[config.mk]
export PLATFORM = ihp-sg13g2
export DESIGN_NAME = hd44780_multi_timer
export DESIGN_NICKNAME = d
export VERILOG_FILES = /design/src/rtl/hd44780_multi_timer.sv
export SDC_FILE = /design/constraint.sdc
export NUM_CORES = 1
export LEC_CHECK = 0
export ABC_AREA = 1
export BUFFER_PORTS_ARGS = -buffer_cell sg13g2_buf_2
export CAP_MARGIN = 20
export CELL_PAD_IN_SITES_DETAIL_PLACEMENT = 1
export CELL_PAD_IN_SITES_GLOBAL_PLACEMENT = 2
export CORE_MARGIN = 35
export CORE_UTILIZATION = 35
export CTS_BUF_LIST = sg13g2_buf_4
export CTS_CLUSTER_SIZE = 5
export DETAILED_ROUTE_END_ITERATION = 8
export PLACE_DENSITY_LB_ADDON = 0.1
export SYNTH_ARGS = -nofsm -noshare
export SYNTH_HDL_FRONTEND = slang
export SYNTH_SLANG_ARGS = --single-unit
[constraint.sdc]
create_clock -name CLK_I -period 2.5 [get_ports CLK_I]
set_clock_uncertainty 0.15 [all_clocks]
set_input_delay 0.375 -clock CLK_I [delete_from_list [all_inputs] [get_ports CLK_I]]
set_output_delay 0.375 -clock CLK_I [all_outputs]
set_load 0.005 [all_outputs]
[src/rtl/hd44780_multi_timer.sv]
// NCH independent down-count timers (one-shot or auto-reload) with cancel and busy flags.
// Optional sticky done flags are built only when H4_MULTI_TIMER_DONE_EN is defined.
module hd44780_multi_timer #(
    parameter int unsigned NCH   = 4,
    parameter int unsigned TBITS = 23
) (
    input  logic               CLK_I,
    input  logic               RST_I,
    input  logic [NCH*TBITS-1:0] DAT_I,
    input  logic [NCH-1:0]     start_strobe,
    input  logic [NCH-1:0]     stop_strobe,
    input  logic [NCH-1:0]     periodic,
    output logic [NCH-1:0]     end_strobe,
    output logic [NCH-1:0]     busy,
    output logic [NCH-1:0]     done,
    input  logic [NCH-1:0]     done_clr
);

    typedef enum logic {
        StIdle = 1'b0,
        StRun  = 1'b1
    } state_e;

    state_e           state_q  [NCH];
    state_e           state_d  [NCH];
    logic [TBITS-1:0] count_q  [NCH];
    logic [TBITS-1:0] count_d  [NCH];
    logic [TBITS-1:0] reload_q [NCH];
    logic [TBITS-1:0] reload_d [NCH];
    logic [TBITS-1:0] load_val [NCH];
    logic [NCH-1:0]   mode_q, mode_d;
    logic [NCH-1:0]   end_q, end_d;
    logic [NCH-1:0]   expire;

    // A zero load value behaves as a one-cycle interval.
    always_comb begin
        for (int c = 0; c < NCH; c++) begin
            load_val[c] = DAT_I[c*TBITS +: TBITS];
            if (load_val[c] == '0) begin
                load_val[c] = TBITS'(1);
            end
        end
    end

    always_comb begin
        for (int c = 0; c < NCH; c++) begin
            state_d[c]  = state_q[c];
            count_d[c]  = count_q[c];
            reload_d[c] = reload_q[c];
            mode_d[c]   = mode_q[c];
            end_d[c]    = 1'b0;
            expire[c]   = (state_q[c] == StRun) && (count_q[c] == TBITS'(1));

            unique case (state_q[c])
                StIdle: begin
                    if (start_strobe[c]) begin
                        state_d[c]  = StRun;
                        count_d[c]  = load_val[c];
                        reload_d[c] = load_val[c];
                        mode_d[c]   = periodic[c];
                    end
                end
                StRun: begin
                    if (start_strobe[c]) begin
                        // Restart discards the old count but keeps an expiry due on this edge.
                        end_d[c]    = expire[c];
                        count_d[c]  = load_val[c];
                        reload_d[c] = load_val[c];
                        mode_d[c]   = periodic[c];
                    end else if (stop_strobe[c]) begin
                        state_d[c] = StIdle;
                        count_d[c] = '0;
                    end else if (expire[c]) begin
                        end_d[c] = 1'b1;
                        if (mode_q[c]) begin
                            count_d[c] = reload_q[c];
                        end else begin
                            state_d[c] = StIdle;
                            count_d[c] = '0;
                        end
                    end else begin
                        count_d[c] = count_q[c] - TBITS'(1);
                    end
                end
                default: state_d[c] = StIdle;
            endcase
        end
    end

    always_ff @(posedge CLK_I) begin
        if (!RST_I) begin
            for (int c = 0; c < NCH; c++) begin
                state_q[c]  <= StIdle;
                count_q[c]  <= '0;
                reload_q[c] <= '0;
            end
            mode_q <= '0;
            end_q  <= '0;
        end else begin
            for (int c = 0; c < NCH; c++) begin
                state_q[c]  <= state_d[c];
                count_q[c]  <= count_d[c];
                reload_q[c] <= reload_d[c];
            end
            mode_q <= mode_d;
            end_q  <= end_d;
        end
    end

    always_comb begin
        for (int c = 0; c < NCH; c++) begin
            busy[c] = (state_q[c] == StRun);
        end
    end

    assign end_strobe = end_q;

`ifdef H4_MULTI_TIMER_DONE_EN
    logic [NCH-1:0] done_q;

    // Set takes priority over a same-edge clear.
    always_ff @(posedge CLK_I) begin
        if (!RST_I) begin
            done_q <= '0;
        end else begin
            done_q <= (done_q & ~done_clr) | end_d;
        end
    end

    assign done = done_q;
`else
    logic unused_done_clr;
    assign unused_done_clr = ^done_clr;
    assign done            = '0;
`endif

endmodule

* Word level (Yosys, flattened, before mapping)
Memories as Yosys holds them, arrays and structs flattened. Cells that the tools add are included. Widths: inputs -> output; s select.
Storage, ports and cells: register bits 8, logic and storage cells 133, memory bits (writable) 188, input bits 110, memories 3
Cells by class: equality and inequality tests 4, reductions and logical operators 12, bitwise logic cells 16, add/sub/neg operators 4, muxes and demuxes 86
Memories:
- count_q | words 4, width 23, read ports 4, clocked after Yosys merged registers in 0, wr ports 4, RTL line 26 | logic [TBITS-1:0] count_q [NCH];
- reload_q | words 4, width 23, read ports 4, clocked after Yosys merged registers in 0, wr ports 4, RTL line 28 | logic [TBITS-1:0] reload_q [NCH];
- state_q | words 4, width 1, read ports 4, clocked after Yosys merged registers in 0, wr ports 4, RTL line 24 | state_e state_q [NCH];
Operators by type and width (count):
- $mux 23 | 36
- $pmux 23 s2 | 4
- $eq 23x1->1 const B | 4
- $logic_not 23->1 | 4
- $sub 23x1->23 const B | 4
- $mux 1 | 42
- $or 1x1->1 | 12
- $pmux 1 s2 | 4
- $reduce_and 2->1 | 4
- $logic_and 1x1->1 | 4
- $not 1->1 | 4

* Longest topological paths before layout
Gate-level depths: netlist of run 1. An unclocked memory read counts as a cell.
depth after elaboration 8, depth in mapped cells 14

* Least setup slack after synthesis of run 1
OpenSTA, ideal clock, no wires.
path type flip-flop to flip-flop, from memory count_q[2][17], to memory count_q[2][0], required time 2.226 ns, arrival 1.095 ns, cell stages (with the launch flop) 12, clock period less this slack 1.370 ns, setup slack 1.130 ns, cell sequence dfrbpq_1 > nor2_2 > nand3_1 > inv_2 > nand3_1 > nor2_2 > buf_8 > nand2_2 > buf_8 > o21ai_1 > nand2_2 > a21oi_2
RTL lines (RTL line):
- from (decl) | 26

==> results by group, run 1 <==
Yosys
  – Seq/Total Area, Yosys: between 40% and 50%
  – Post-Synthesis Mean Instance Area: roughly 14 um^2
  – Ys flop type: dfrbpq_1
  – Post-synth top area share: between 40% and 50%
  – Cells after Synth: around 1,400
  – Unique cell type count in the Yosys netlist: 36
  – Synth area leader: dfrbpq_1
  – Seq cells post-synth: roughly 200
  – Cell Area, Synth: between 20,000 and 25,000 um^2
  – Main area contributors after synthesis: dfrbpq_1, nand2_1, a21oi_1, a22oi_1, o21ai_1
  – Synth warn: 1

Pwr
  – Combinational share of power: 11.9%
  – P per Cell Area: approximately 270 nW/um^2
  – Sequential Power Share: approximately 66%
  – Clk network pwr share: ~22%
  – Sw frac: between 15 and 20%
  – Switch Pwr: between 1000 and 1500 uW
  – Internal: 5490 uW
  – Cell leakage power: 1.948 uW
  – Maximum VDD drop: just over 0.005 V

Floorplan
  – DIE WIDTH: 311.0 um
  – Core footprint: 57,380 um^2
  – Die height: between 300 and 400 um
  – Tapcells: 0
  – Top-Level Pins: ~120
  – Initial Util: a little over a third
  – DIE AREA: just under 100,000 um^2
  – Row count: 63

Setup path
  – Reg2Reg Setup Slack: around 670 ps
  – Worst-path maximum fanout: 8
  – Crit-path cells: inv_1 > nor2_1 > and2_1 > nand3b_1 > nor2_1 > nand2_1 > buf_1 > o21ai_1 > o21ai_1 > a21oi_1
  – CP peak stage delay: roughly 320 ps
  – CP Capture Type: flop
  – Worst setup SP type: flop
  – Critical Path AT: about 2000 ps
  – WP data required: 2630 ps
  – Worst R2R End: count_q[1][14]$_SDFFE_PN0P_
  – Critical path's slowest cell: nand2_1
  – Top delay family on crit path: simple AND/OR/NAND/NOR gates
  – R2R cell count: 10
  – Crit Reg-Reg Startpoint: count_q[1][0]$_SDFFE_PN0P_
  – Buffer and inverter count on the worst path: 2
  – Kind of critical path: reg -> reg

STA
  – Peak Freq: around 0.55 GHz
  – Tightest Pin Transition: roughly 420 ps
  – Setup violations, final: 0
  – Unrepaired setup endpoints after global routing: no
  – Crit path time final: 1830 ps
  – Endpoints failing hold: 0
  – Pins Over Slew Limit: 0
  – Max-fanout violation count: 1
  – Setup TNS: 0 ps
  – Final worst slack: ~670 ps
  – Worst rel slew slack: 83.23%
  – Period utilisation layout: approximately three quarters

CTS
  – Worst-Skew Late Latency: 420 ps
  – Num CTS Buffers: just under 50
  – H-tree depth: 5
  – Post_cts resized: 0
  – CTS tree: done
  – Sink Count: between 150 and 200
  – Bufs on Longest Clock Path: 3
  – Worst-path clk slew: 50 ps
  – Clk root buf: buf_4

Job
  – Max Cap Viol: 0

Worst hold path
  – Hold path endpoint: reload_q[2][14]$_SDFFE_PN0P_
  – Path type of the worst min-delay path: in -> reg
  – Hold path depth: 3
  – Hold Crit Start: DAT_I[60]

Detailed routing
  – Metal4 Wirelength: 566 um
  – Top layer in use: Metal4
  – Total number of vias: ~11,000
  – Number of DRC markers in iteration 0: about 380
  – DRT Pass-1 Iters: 5
  – Metal3 wire length: around 23,000 um
  – Final ANT Viol Nets: 0
  – WL per Instance: roughly 26 um
  – Aggregate routed wire length: roughly 50,000 um
  – Drt drc: 0
  – Wl on Metal2: 26,980 um
  – Vias/cell: 5.559

Final layout
  – Final Util: around 44%
  – Share of post-route cells with drive strength above 1: a little under an eighth
  – Finished Cell Area: between 20,000 and 30,000 um^2
  – Final std cells w/o fill: a little under 2,000
  – Antenna cell count: 0
  – Area growth, synth to finish: 23.55%
  – Final nets: approximately 2,000

Run status
  – Failing checks: max-fanout violations
  – Status: complete, but fails checks

Placed design
  – PortBufs: between 100 and 150
  – Post-Place Cells: ~1,800
  – RePlAce Congestion: a little over 0.5
  – Post-DP HPWL: ~39,000 um
  – DP Area: roughly 23,000 um^2
  – Setup WS pre-CTS: 665.0 ps

Global routing
  – GR Util All Layers: under 10%
  – Vias in the first global route: approximately 12,000
  – GRT overflow: 0
  – Initial antenna violation count: 0
  – Largest net degree at the start of global routing: 17
  – First-pass GRT wire length: approximately 78,000 um
-- stage by stage --
| step | total power, uW | hold WS [ps] |
|---|---|---|
| 3_5_place_dp | 5280 | 139.0 |
| 3_3_place_gp | 5269 | 137.2 |
| 2_1_floorplan | 5021 | 126.4 |
| 4_1_cts | 6872 | 1.493 |
| 6_report | 6828 | 62.23 |
| 5_1_grt | 7126 | 1.205 |
-- area by class of cell --
type	instances	area, um^2
timing repair buffer	322	3431
inverter	107	589.7
tie	200	1452
multi-input combinational	1048	9315
clock inverter	4	21.77
sequential	196	9602
fill	4192	32260
clock buffer	49	711.2
-- kinds of logic after synthesis --
family / count (synthesis) / synth area share [%]
DFF: 196 / 47.23
xor gates and xnor gates: 18 / 1.285
other: 2 / 0.07140
buffers and inverters: 201 / 6.899
AOI/OAI and AO/OA: 384 / 18.22
and+or+nand+nor: 646 / 26.30
-- power by group through the flow --
stage                     sequential [uW]  combinational (uW)  clock (uW)
after floorplan                      4530                 490           0
after global placement               4560                 711           0
after detailed placement             4560                 720           0
after CTS                            4500                 801        1570
after global routing                 4510                 917        1700
final                                4500                 813        1510
-- cell usage in the layout (no fill, tap or decap), drive strengths merged --
cell         instances
nand2              340
buf                274
dfrbpq             196
tiehi              196
a21oi              196
inv                111
nor2               110
dlygate4sd3         97
a22oi               92
o21ai               88
nand3               65
nor2b               34
nor4                23
nand2b              23
nor3                16
nand4               14
xor2                10
nand3b               9
xnor2                8
and2                 6
a21o                 5
tielo                4
a221oi               3
and4                 3
and3                 2
or2                  1
-- registers in the layout, summed over array words and instances, names as in the netlist --
| signal | count |
|---|---|
| count_q | 92 |
| reload_q | 92 |
| end_strobe | 4 |
| mode_q | 4 |
| state_q | 4 |
-- synth_stat cells, types with 5 or more instances --
| master | instances |
|---|---|
| buf_1 | 77 |
| nor2_2 | 23 |
| buf_4 | 5 |
| buf_8 | 5 |
| nand2b_1 | 22 |
| nand4_1 | 14 |
| dfrbpq_1 | 196 |
| nor3_1 | 12 |
| a21oi_1 | 192 |
| nor4_1 | 22 |
| inv_1 | 103 |
| buf_2 | 7 |
| xnor2_1 | 8 |
| a22oi_1 | 92 |
| o21ai_1 | 88 |
| nor2_1 | 87 |
| nand3_1 | 65 |
| and2_1 | 6 |
| nand2_1 | 327 |
| nand3b_1 | 9 |
| a21o_1 | 5 |
| xor2_1 | 10 |
| nor2b_1 | 33 |
| nand2_2 | 13 |
-- worst min-delay path: stages --
cell and delay (ps):
buf_2 60, nand2_1 70, a21oi_1 70
-- worst max path at each step --
stage	start	slack (ps)	depth (start not counted)	to
finish	count_q[1][0]$_SDFFE_PN0P_	670	10	count_q[1][14]$_SDFFE_PN0P_
global route	count_q[3][0]$_SDFFE_PN0P_	490	11	count_q[3][22]$_SDFFE_PN0P_
CTS	count_q[3][0]$_SDFFE_PN0P_	650	11	count_q[3][19]$_SDFFE_PN0P_
detailed placement	count_q[3][0]$_SDFFE_PN0P_	660	11	count_q[3][19]$_SDFFE_PN0P_
global placement	count_q[1][0]$_SDFFE_PN0P_	700	10	count_q[1][12]$_SDFFE_PN0P_
floorplan	count_q[2][17]$_SDFFE_PN0P_	1130	11	count_q[2][0]$_SDFFE_PN0P_
-- timing repair --
action                                 in CTS  in global routing
endpoints found under the hold margin      80                 18
setup buffers                               0                  0
hold buffers                               81                 16
setup endpoints to repair                   0                  0
-- routing by layer --
| layer | vias up | track usage, % |
|---|---|---|
| Metal1 | 5781 | - |
| Metal2 | 4859 | 16.27 |
| Metal3 | 67 | 11.09 |
| Metal4 | 0 | 0 |
| Metal5 | - | 0 |
(Power assumes the default switching activity.)
==> run 2: changes to the inputs <==
--- a/config.mk
+++ b/config.mk
@@ -5,7 +5,7 @@
 export SDC_FILE = /design/constraint.sdc
 export NUM_CORES = 1
 export LEC_CHECK = 0
-export ABC_AREA = 1
+export ABC_AREA = 0
 export BUFFER_PORTS_ARGS = -buffer_cell sg13g2_buf_2
 export CAP_MARGIN = 20
 export CELL_PAD_IN_SITES_DETAIL_PLACEMENT = 1
==> constraint.sdc (replaced) <==
create_clock -name CLK_I -period 1.8 [get_ports CLK_I]
set_clock_uncertainty 0.15 [all_clocks]
set_input_delay 0.27 -clock CLK_I [delete_from_list [all_inputs] [get_ports CLK_I]]
set_output_delay 0.27 -clock CLK_I [all_outputs]
set_load 0.005 [all_outputs]
==> results by group, run 2 <==
Run status
  – Status: complete, but fails checks
  – Failing checks: max-fanout violations

Pwr
  – Maximum VDD drop: 0.009030 V
  – Switch Pwr: between 1500 and 2000 uW
  – Cell leakage power: 1.962 uW
  – Combinational share of power: 13.2%
  – Sequential Power Share: roughly two thirds
  – Sw frac: about a fifth
  – Clk network pwr share: 21.8%
  – P per Cell Area: about 380 nW/um^2
  – Internal: just under 8000 uW

STA
  – Crit path time final: about 1700 ps
  – Max-fanout violation count: 1
  – Endpoints failing hold: 0
  – Period utilisation layout: a little over nine tenths
  – WHS: a little over 50 ps
  – Setup violations, final: 0
  – Tightest Pin Transition: 336.9 ps
  – Worst rel slew slack: 86.56%
  – Pins Over Slew Limit: 0
  – Peak Freq: about 0.6 GHz
  – Final worst slack: slightly below 100 ps
  – Unrepaired setup endpoints after global routing: yes

Final layout
  – Share of post-route cells with drive strength above 1: a little over a tenth
  – Regs by FF count: count_q: 92 flops, reload_q: 92 flops
  – Most common cell after layout, fill and taps aside: nand2_1
  – Most frequent cells in the layout: nand2_1, dfrbpq_1, tiehi
  – Fillers: between 4,000 and 5,000
  – Final nets: 1,986
  – Antenna cell count: 0
  – Area growth, synth to finish: 23.82%

Detailed routing
  – Vias/cell: approximately 6
  – WL per Instance: between 20 and 30 um
  – Aggregate routed wire length: 54,450 um
  – Number of DRC markers in iteration 0: between 400 and 500
  – Final ANT Viol Nets: 0
  – Drt drc: 0
  – Total number of vias: approximately 11,000
  – DRT Pass-1 Iters: 5

Setup path
  – Top delay family on crit path: simple AND/OR/NAND/NOR gates
  – Kind of critical path: reg -> reg
  – Crit-path cells: nor3_1 > and4_1 > and4_1 > buf_1 > a22oi_1 > a221oi_1
  – CP Capture Type: flop
  – Start point of the critical path: count_q[1][11]$_SDFFE_PN0P_
  – R2R cell count: 6
  – Worst R2R End: count_q[1][17]$_SDFFE_PN0P_
  – WP data required: about 1900 ps
  – Worst setup SP type: flop
  – Most frequent CP cell: and4_1
  – Crit Reg-Reg Startpoint: count_q[1][11]$_SDFFE_PN0P_
  – Buffer and inverter count on the worst path: 1
  – Critical Path AT: about 1900 ps
  – Critical path's slowest cell: and4_1
  – CP peak stage delay: 290 ps
  – Reg2Reg Setup Slack: approximately 96 ps
  – Worst-path maximum fanout: 6

CTS
  – H-tree depth: 5
  – Bufs on Longest Clock Path: 3
  – Num CTS Buffers: 49
  – Clk root buf: buf_4
  – Worst-Skew Late Latency: 430 ps
  – Worst-path clk slew: 50 ps
  – Sink Count: between 150 and 200
  – CTS tree: done

Yosys
  – Synth warn: 1
  – Seq/Total Area, Yosys: roughly 46%
  – Top-count cell post-synth: nand2_1
  – Cells after Synth: around 1,400
  – Seq cells post-synth: 196
  – Unique cell type count in the Yosys netlist: 38
  – Commonest cells post-synth: nand2_1, dfrbpq_1, a21oi_1, o21ai_1, buf_1
  – Ys flop type: dfrbpq_1
  – Post-Synthesis Mean Instance Area: around 15 um^2
  – Main area contributors after synthesis: dfrbpq_1, nand2_1, a21oi_1, o21ai_1, a221oi_1
  – Cell Area, Synth: roughly 21,000 um^2
  – Post-synth top area share: between 40% and 50%
  – Synth area leader: dfrbpq_1

Global routing
  – Largest net degree at the start of global routing: 17
  – GR Util All Layers: under 10%
  – Initial antenna violation count: 0
  – First-pass GRT wire length: 82,640 um
  – Vias in the first global route: 12,000
  – GRT overflow: 0

Placed design
  – PortBufs: roughly 110
  – Setup WS pre-CTS: slightly above 100 ps
  – Post-DP HPWL: 41,900 um
  – RePlAce Congestion: between 0.4 and 0.5

Floorplan
  – Top-Level Pins: about 120
  – Tapcells: 0
  – Row count: between 60 and 70
  – DIE AREA: 98,290 um^2
  – Initial Util: between 30% and 40%
  – DIE WIDTH: about 310 um
  – Core footprint: 57,950 um^2
  – Die height: roughly 310 um

Worst hold path
  – Hold path endpoint: reload_q[0][0]$_SDFFE_PN0P_
  – Path type of the worst min-delay path: in -> reg
  – Hold Crit Start: DAT_I[0]
  – Hold path depth: 3

Job
  – Max Cap Viol: 0
[run 2: changes by cell type after synthesis, moves of 19 or more]
cell	change
a22oi_1	-36
and2_1	+25
o21ai_1	+27
nand3_1	-37
a221oi_1	+45
nand2_1	-78
nor3_1	+28
nor2_1	-19
inv_1	-65
nor2_2	-22
[run 2: how the worst max path moves through the flow]
stage / end / depth (start not counted) / slack (ps)
after global routing: count_q[2][20]$_SDFFE_PN0P_ / 7 / -20
after detailed placement: count_q[2][20]$_SDFFE_PN0P_ / 7 / 100
after global placement: count_q[2][17]$_SDFFE_PN0P_ / 6 / 120
final: count_q[1][17]$_SDFFE_PN0P_ / 6 / 100
after floorplan: count_q[2][9]$_SDFFE_PN0P_ / 9 / 300
after CTS: count_q[2][20]$_SDFFE_PN0P_ / 7 / 80
[run 2: power groups by stage]
stage               logic, uW  registers, uW  clock network (uW)
floorplan                 804           6300                   0
global placement         1110           6360                   0
detailed placement       1130           6370                   0
CTS                      1270           6280                2180
global route             1420           6300                2360
finish                   1280           6290                2120
[run 2: layout make-up]
cell class	instances	area, um^2	share of cell area, %
Tie cell	200	1452	5.649
Timing Repair Buffer	379	3986	15.51
Sequential cell	196	9602	37.37
Multi-Input combinational cell	1012	9718	37.82
Clock inverter	4	21.77	0.08473
Clock buffer	49	711.2	2.768
Inverter	38	206.8	0.8049
[run 2: layer usage]
layer / routed length, um / global-route usage, %
Metal3: 23990 / 11.50
Metal2: 29800 / 17.63
Metal5: 14 / 0
Metal4: 641 / 0
[run 2: per-stage QoR]
stage	utilization, %	instances	setup TNS [ps]	area, um^2	total power (uW)
floorplan	-	1576	0	22190	7101
global placement	40.15	1721	0	23270	7473
detailed placement	40.15	1721	0	23270	7494
CTS	44.28	1876	0	25660	9736
global route	44.34	1878	-17.13	25700	10080
finish	44.34	1878	0	25700	9682
[run 2: worst min-delay path, stage by stage]
cell     delay, ps
buf_2           50
or3_1          110
nor2b_1        120
[run 2: cell families (layout without fill, tap and decap cells)]
family / after synthesis / in the layout / share of synthesized area (%)
simple gates: 574 / 574 / 24.65
mux: 7 / 7 / 0.6208
buf+inv: 168 / 470 / 6.873
compound gates: 401 / 401 / 19.42
flops: 196 / 196 / 46.27
other cells: 2 / 200 / 0.06995
xor+xnor: 30 / 30 / 2.098
[run 2: timing repair]
action,in CTS,in global routing
hold endpoints to repair,178,1
gates resized for setup,0,2
setup buffers,0,1
setup endpoints to repair,0,8
hold buffers,102,1
==> run 3: changes to the inputs <==
--- a/config.mk
+++ b/config.mk
@@ -10,12 +10,12 @@
 export CAP_MARGIN = 20
 export CELL_PAD_IN_SITES_DETAIL_PLACEMENT = 1
 export CELL_PAD_IN_SITES_GLOBAL_PLACEMENT = 2
-export CORE_MARGIN = 35
+export CORE_MARGIN = 20
 export CORE_UTILIZATION = 35
 export CTS_BUF_LIST = sg13g2_buf_4
 export CTS_CLUSTER_SIZE = 5
 export DETAILED_ROUTE_END_ITERATION = 8
-export PLACE_DENSITY_LB_ADDON = 0.1
+export PLACE_DENSITY = 0.85
 export SYNTH_ARGS = -nofsm -noshare
 export SYNTH_HDL_FRONTEND = slang
 export SYNTH_SLANG_ARGS = --single-unit
==> results by group, run 3 (synthesis results as in run 2) <==
Floorplan
  – Tapcells: 0
  – Row count: 63
  – DIE WIDTH: 283.5 um
  – Die height: 283.5 um
  – Top-Level Pins: between 100 and 150
  – Core footprint: between 50,000 and 60,000 um^2
  – Initial Util: 35.88%
  – DIE AREA: approximately 80,000 um^2

Setup path
  – WP data required: approximately 2000 ps
  – Kind of critical path: reg -> reg
  – Worst setup SP type: flop
  – Worst-path maximum fanout: 6
  – Start point of the critical path: count_q[3][4]$_SDFFE_PN0P_
  – CP Capture Type: flop
  – Crit Reg-Reg Startpoint: count_q[3][4]$_SDFFE_PN0P_
  – Critical Path AT: about 1900 ps

Detailed routing
  – Final ANT Viol Nets: 0
  – Drt drc: 0
  – DRT Pass-1 Iters: 5
  – WL per Instance: 27.53 um
  – Total number of vias: about 11,000
  – Number of DRC markers in iteration 0: roughly 650
  – Vias/cell: between 5 and 6
  – Aggregate routed wire length: roughly 52,000 um

CTS
  – Clk root buf: buf_4
  – Worst-Skew Late Latency: between 400 and 500 ps
  – CTS tree: done
  – Worst-path clk slew: approximately 50 ps
  – Sink Count: ~200
  – H-tree depth: 5
  – Bufs on Longest Clock Path: 3
  – Post_cts resized: 0
  – Num CTS Buffers: 49

Worst hold path
  – Path type of the worst min-delay path: in -> reg
  – Hold Crit Start: DAT_I[23]

STA
  – Max-fanout violation count: 1
  – Crit path time final: ~1700 ps
  – Unrepaired setup endpoints after global routing: yes
  – Pins Over Slew Limit: 0
  – Peak Freq: 0.5839 GHz
  – Endpoints failing hold: 0
  – Setup violations, final: 0
  – Worst rel slew slack: between 80% and 90%
  – WHS: 73.73 ps
  – Period utilisation layout: between 90% and 100%
  – Tightest Pin Transition: slightly below 400 ps

Job
  – Max Cap Viol: 0

Pwr
  – Cell leakage power: ~1.9 uW
  – Power Total: a little under 10,000 uW
  – Maximum VDD drop: 0.007005 V
  – P per Cell Area: between 300 and 400 nW/um^2

Final layout
  – Antenna cell count: 0
  – Most frequent cells in the layout: nand2_1, dfrbpq_1, tiehi
  – Final nets: 1,995
  – Most common cell after layout, fill and taps aside: nand2_1
  – Area growth, synth to finish: 24.24%
  – Regs by FF count: count_q: 92 flops, reload_q: 92 flops
  – Final Util: 44.58%
  – Share of post-route cells with drive strength above 1: between 10% and 20%
  – Fillers: around 4,100

Placed design
  – Post-DP HPWL: 38,990 um
  – RePlAce Congestion: about 0.5
  – PortBufs: 113

Run status
  – Failing checks: max-fanout violations
  – Status: complete, but fails checks

Global routing
  – Largest net degree at the start of global routing: 17
  – Initial antenna violation count: 0
  – First-pass GRT wire length: approximately 81,000 um
  – GRT overflow: 0
  – Vias in the first global route: roughly 12,000
  – GR Util All Layers: 8.451%
==> run 3: layout make-up <==
cell class / instances / area (um^2) / share of cell area, %
multi-input cells: 1012 / 9711 / 37.66
flip-flops and latches: 196 / 9602 / 37.24
repair buffers: 388 / 4081 / 15.83
tie cells: 200 / 1452 / 5.629
clock buffers: 49 / 711.2 / 2.758
inverters: 38 / 206.8 / 0.8022
clock inverters: 4 / 21.77 / 0.08444
==> run 3: critical path, stage by stage, from the launching register on <==
cell	delay [ps]
dfrbpq_1	240
nor4_2	290
nand4_1	260
nor4_2	270
nand2b_1	150
xnor2_1	120
a21o_1	120
==> run 3: metal layers <==
layer	routed length (um)	track usage [%]	share of wire, %
Metal2	28020	21.21	54
Metal3	22680	13.34	44
Metal4	1218	0.07490	2.3
Metal5	27	0	0.052
==> run 3: where the power goes <==
| group | internal [uW] | total (uW) | switching (uW) |
|---|---|---|---|
| logic | 564 | 1290 | 729 |
| registers | 6150 | 6280 | 137 |
| clock network | 1010 | 2120 | 1110 |
| total | 7720 | 9690 | 1970 |
==> run 3: worst paths after layout <==
kind                                 end  slack [ps]  cells past startpoint
max          count_q[3][18]$_SDFFE_PN0P_          90                      6
min          reload_q[1][0]$_SDFFE_PN0P_          70                      4
max reg2reg  count_q[3][18]$_SDFFE_PN0P_          90                      6
min reg2reg   count_q[1][2]$_SDFFE_PN0P_         150                      2
==> run 3: repair_timing <==
| item | in CTS | in global routing |
|---|---|---|
| hold endpoints to repair | 182 | 0 |
| hold buffers | 104 | 0 |
| endpoints found under the setup margin | 0 | 6 |
| setup buffers | 0 | 5 |
==> run 3: stage by stage <==
stage | cell area, um^2 | worst slack (ps) | setup TNS [ps] | instances
after floorplan | 22190 | 303.5 | 0 | 1576
after global placement | 23320 | 161.2 | 0 | 1725
after detailed placement | 23320 | 137.4 | 0 | 1725
after CTS | 25750 | 70.00 | 0 | 1882
after global routing | 25780 | -12.54 | -21.67 | 1887
final | 25780 | 87.38 | 0 | 1887
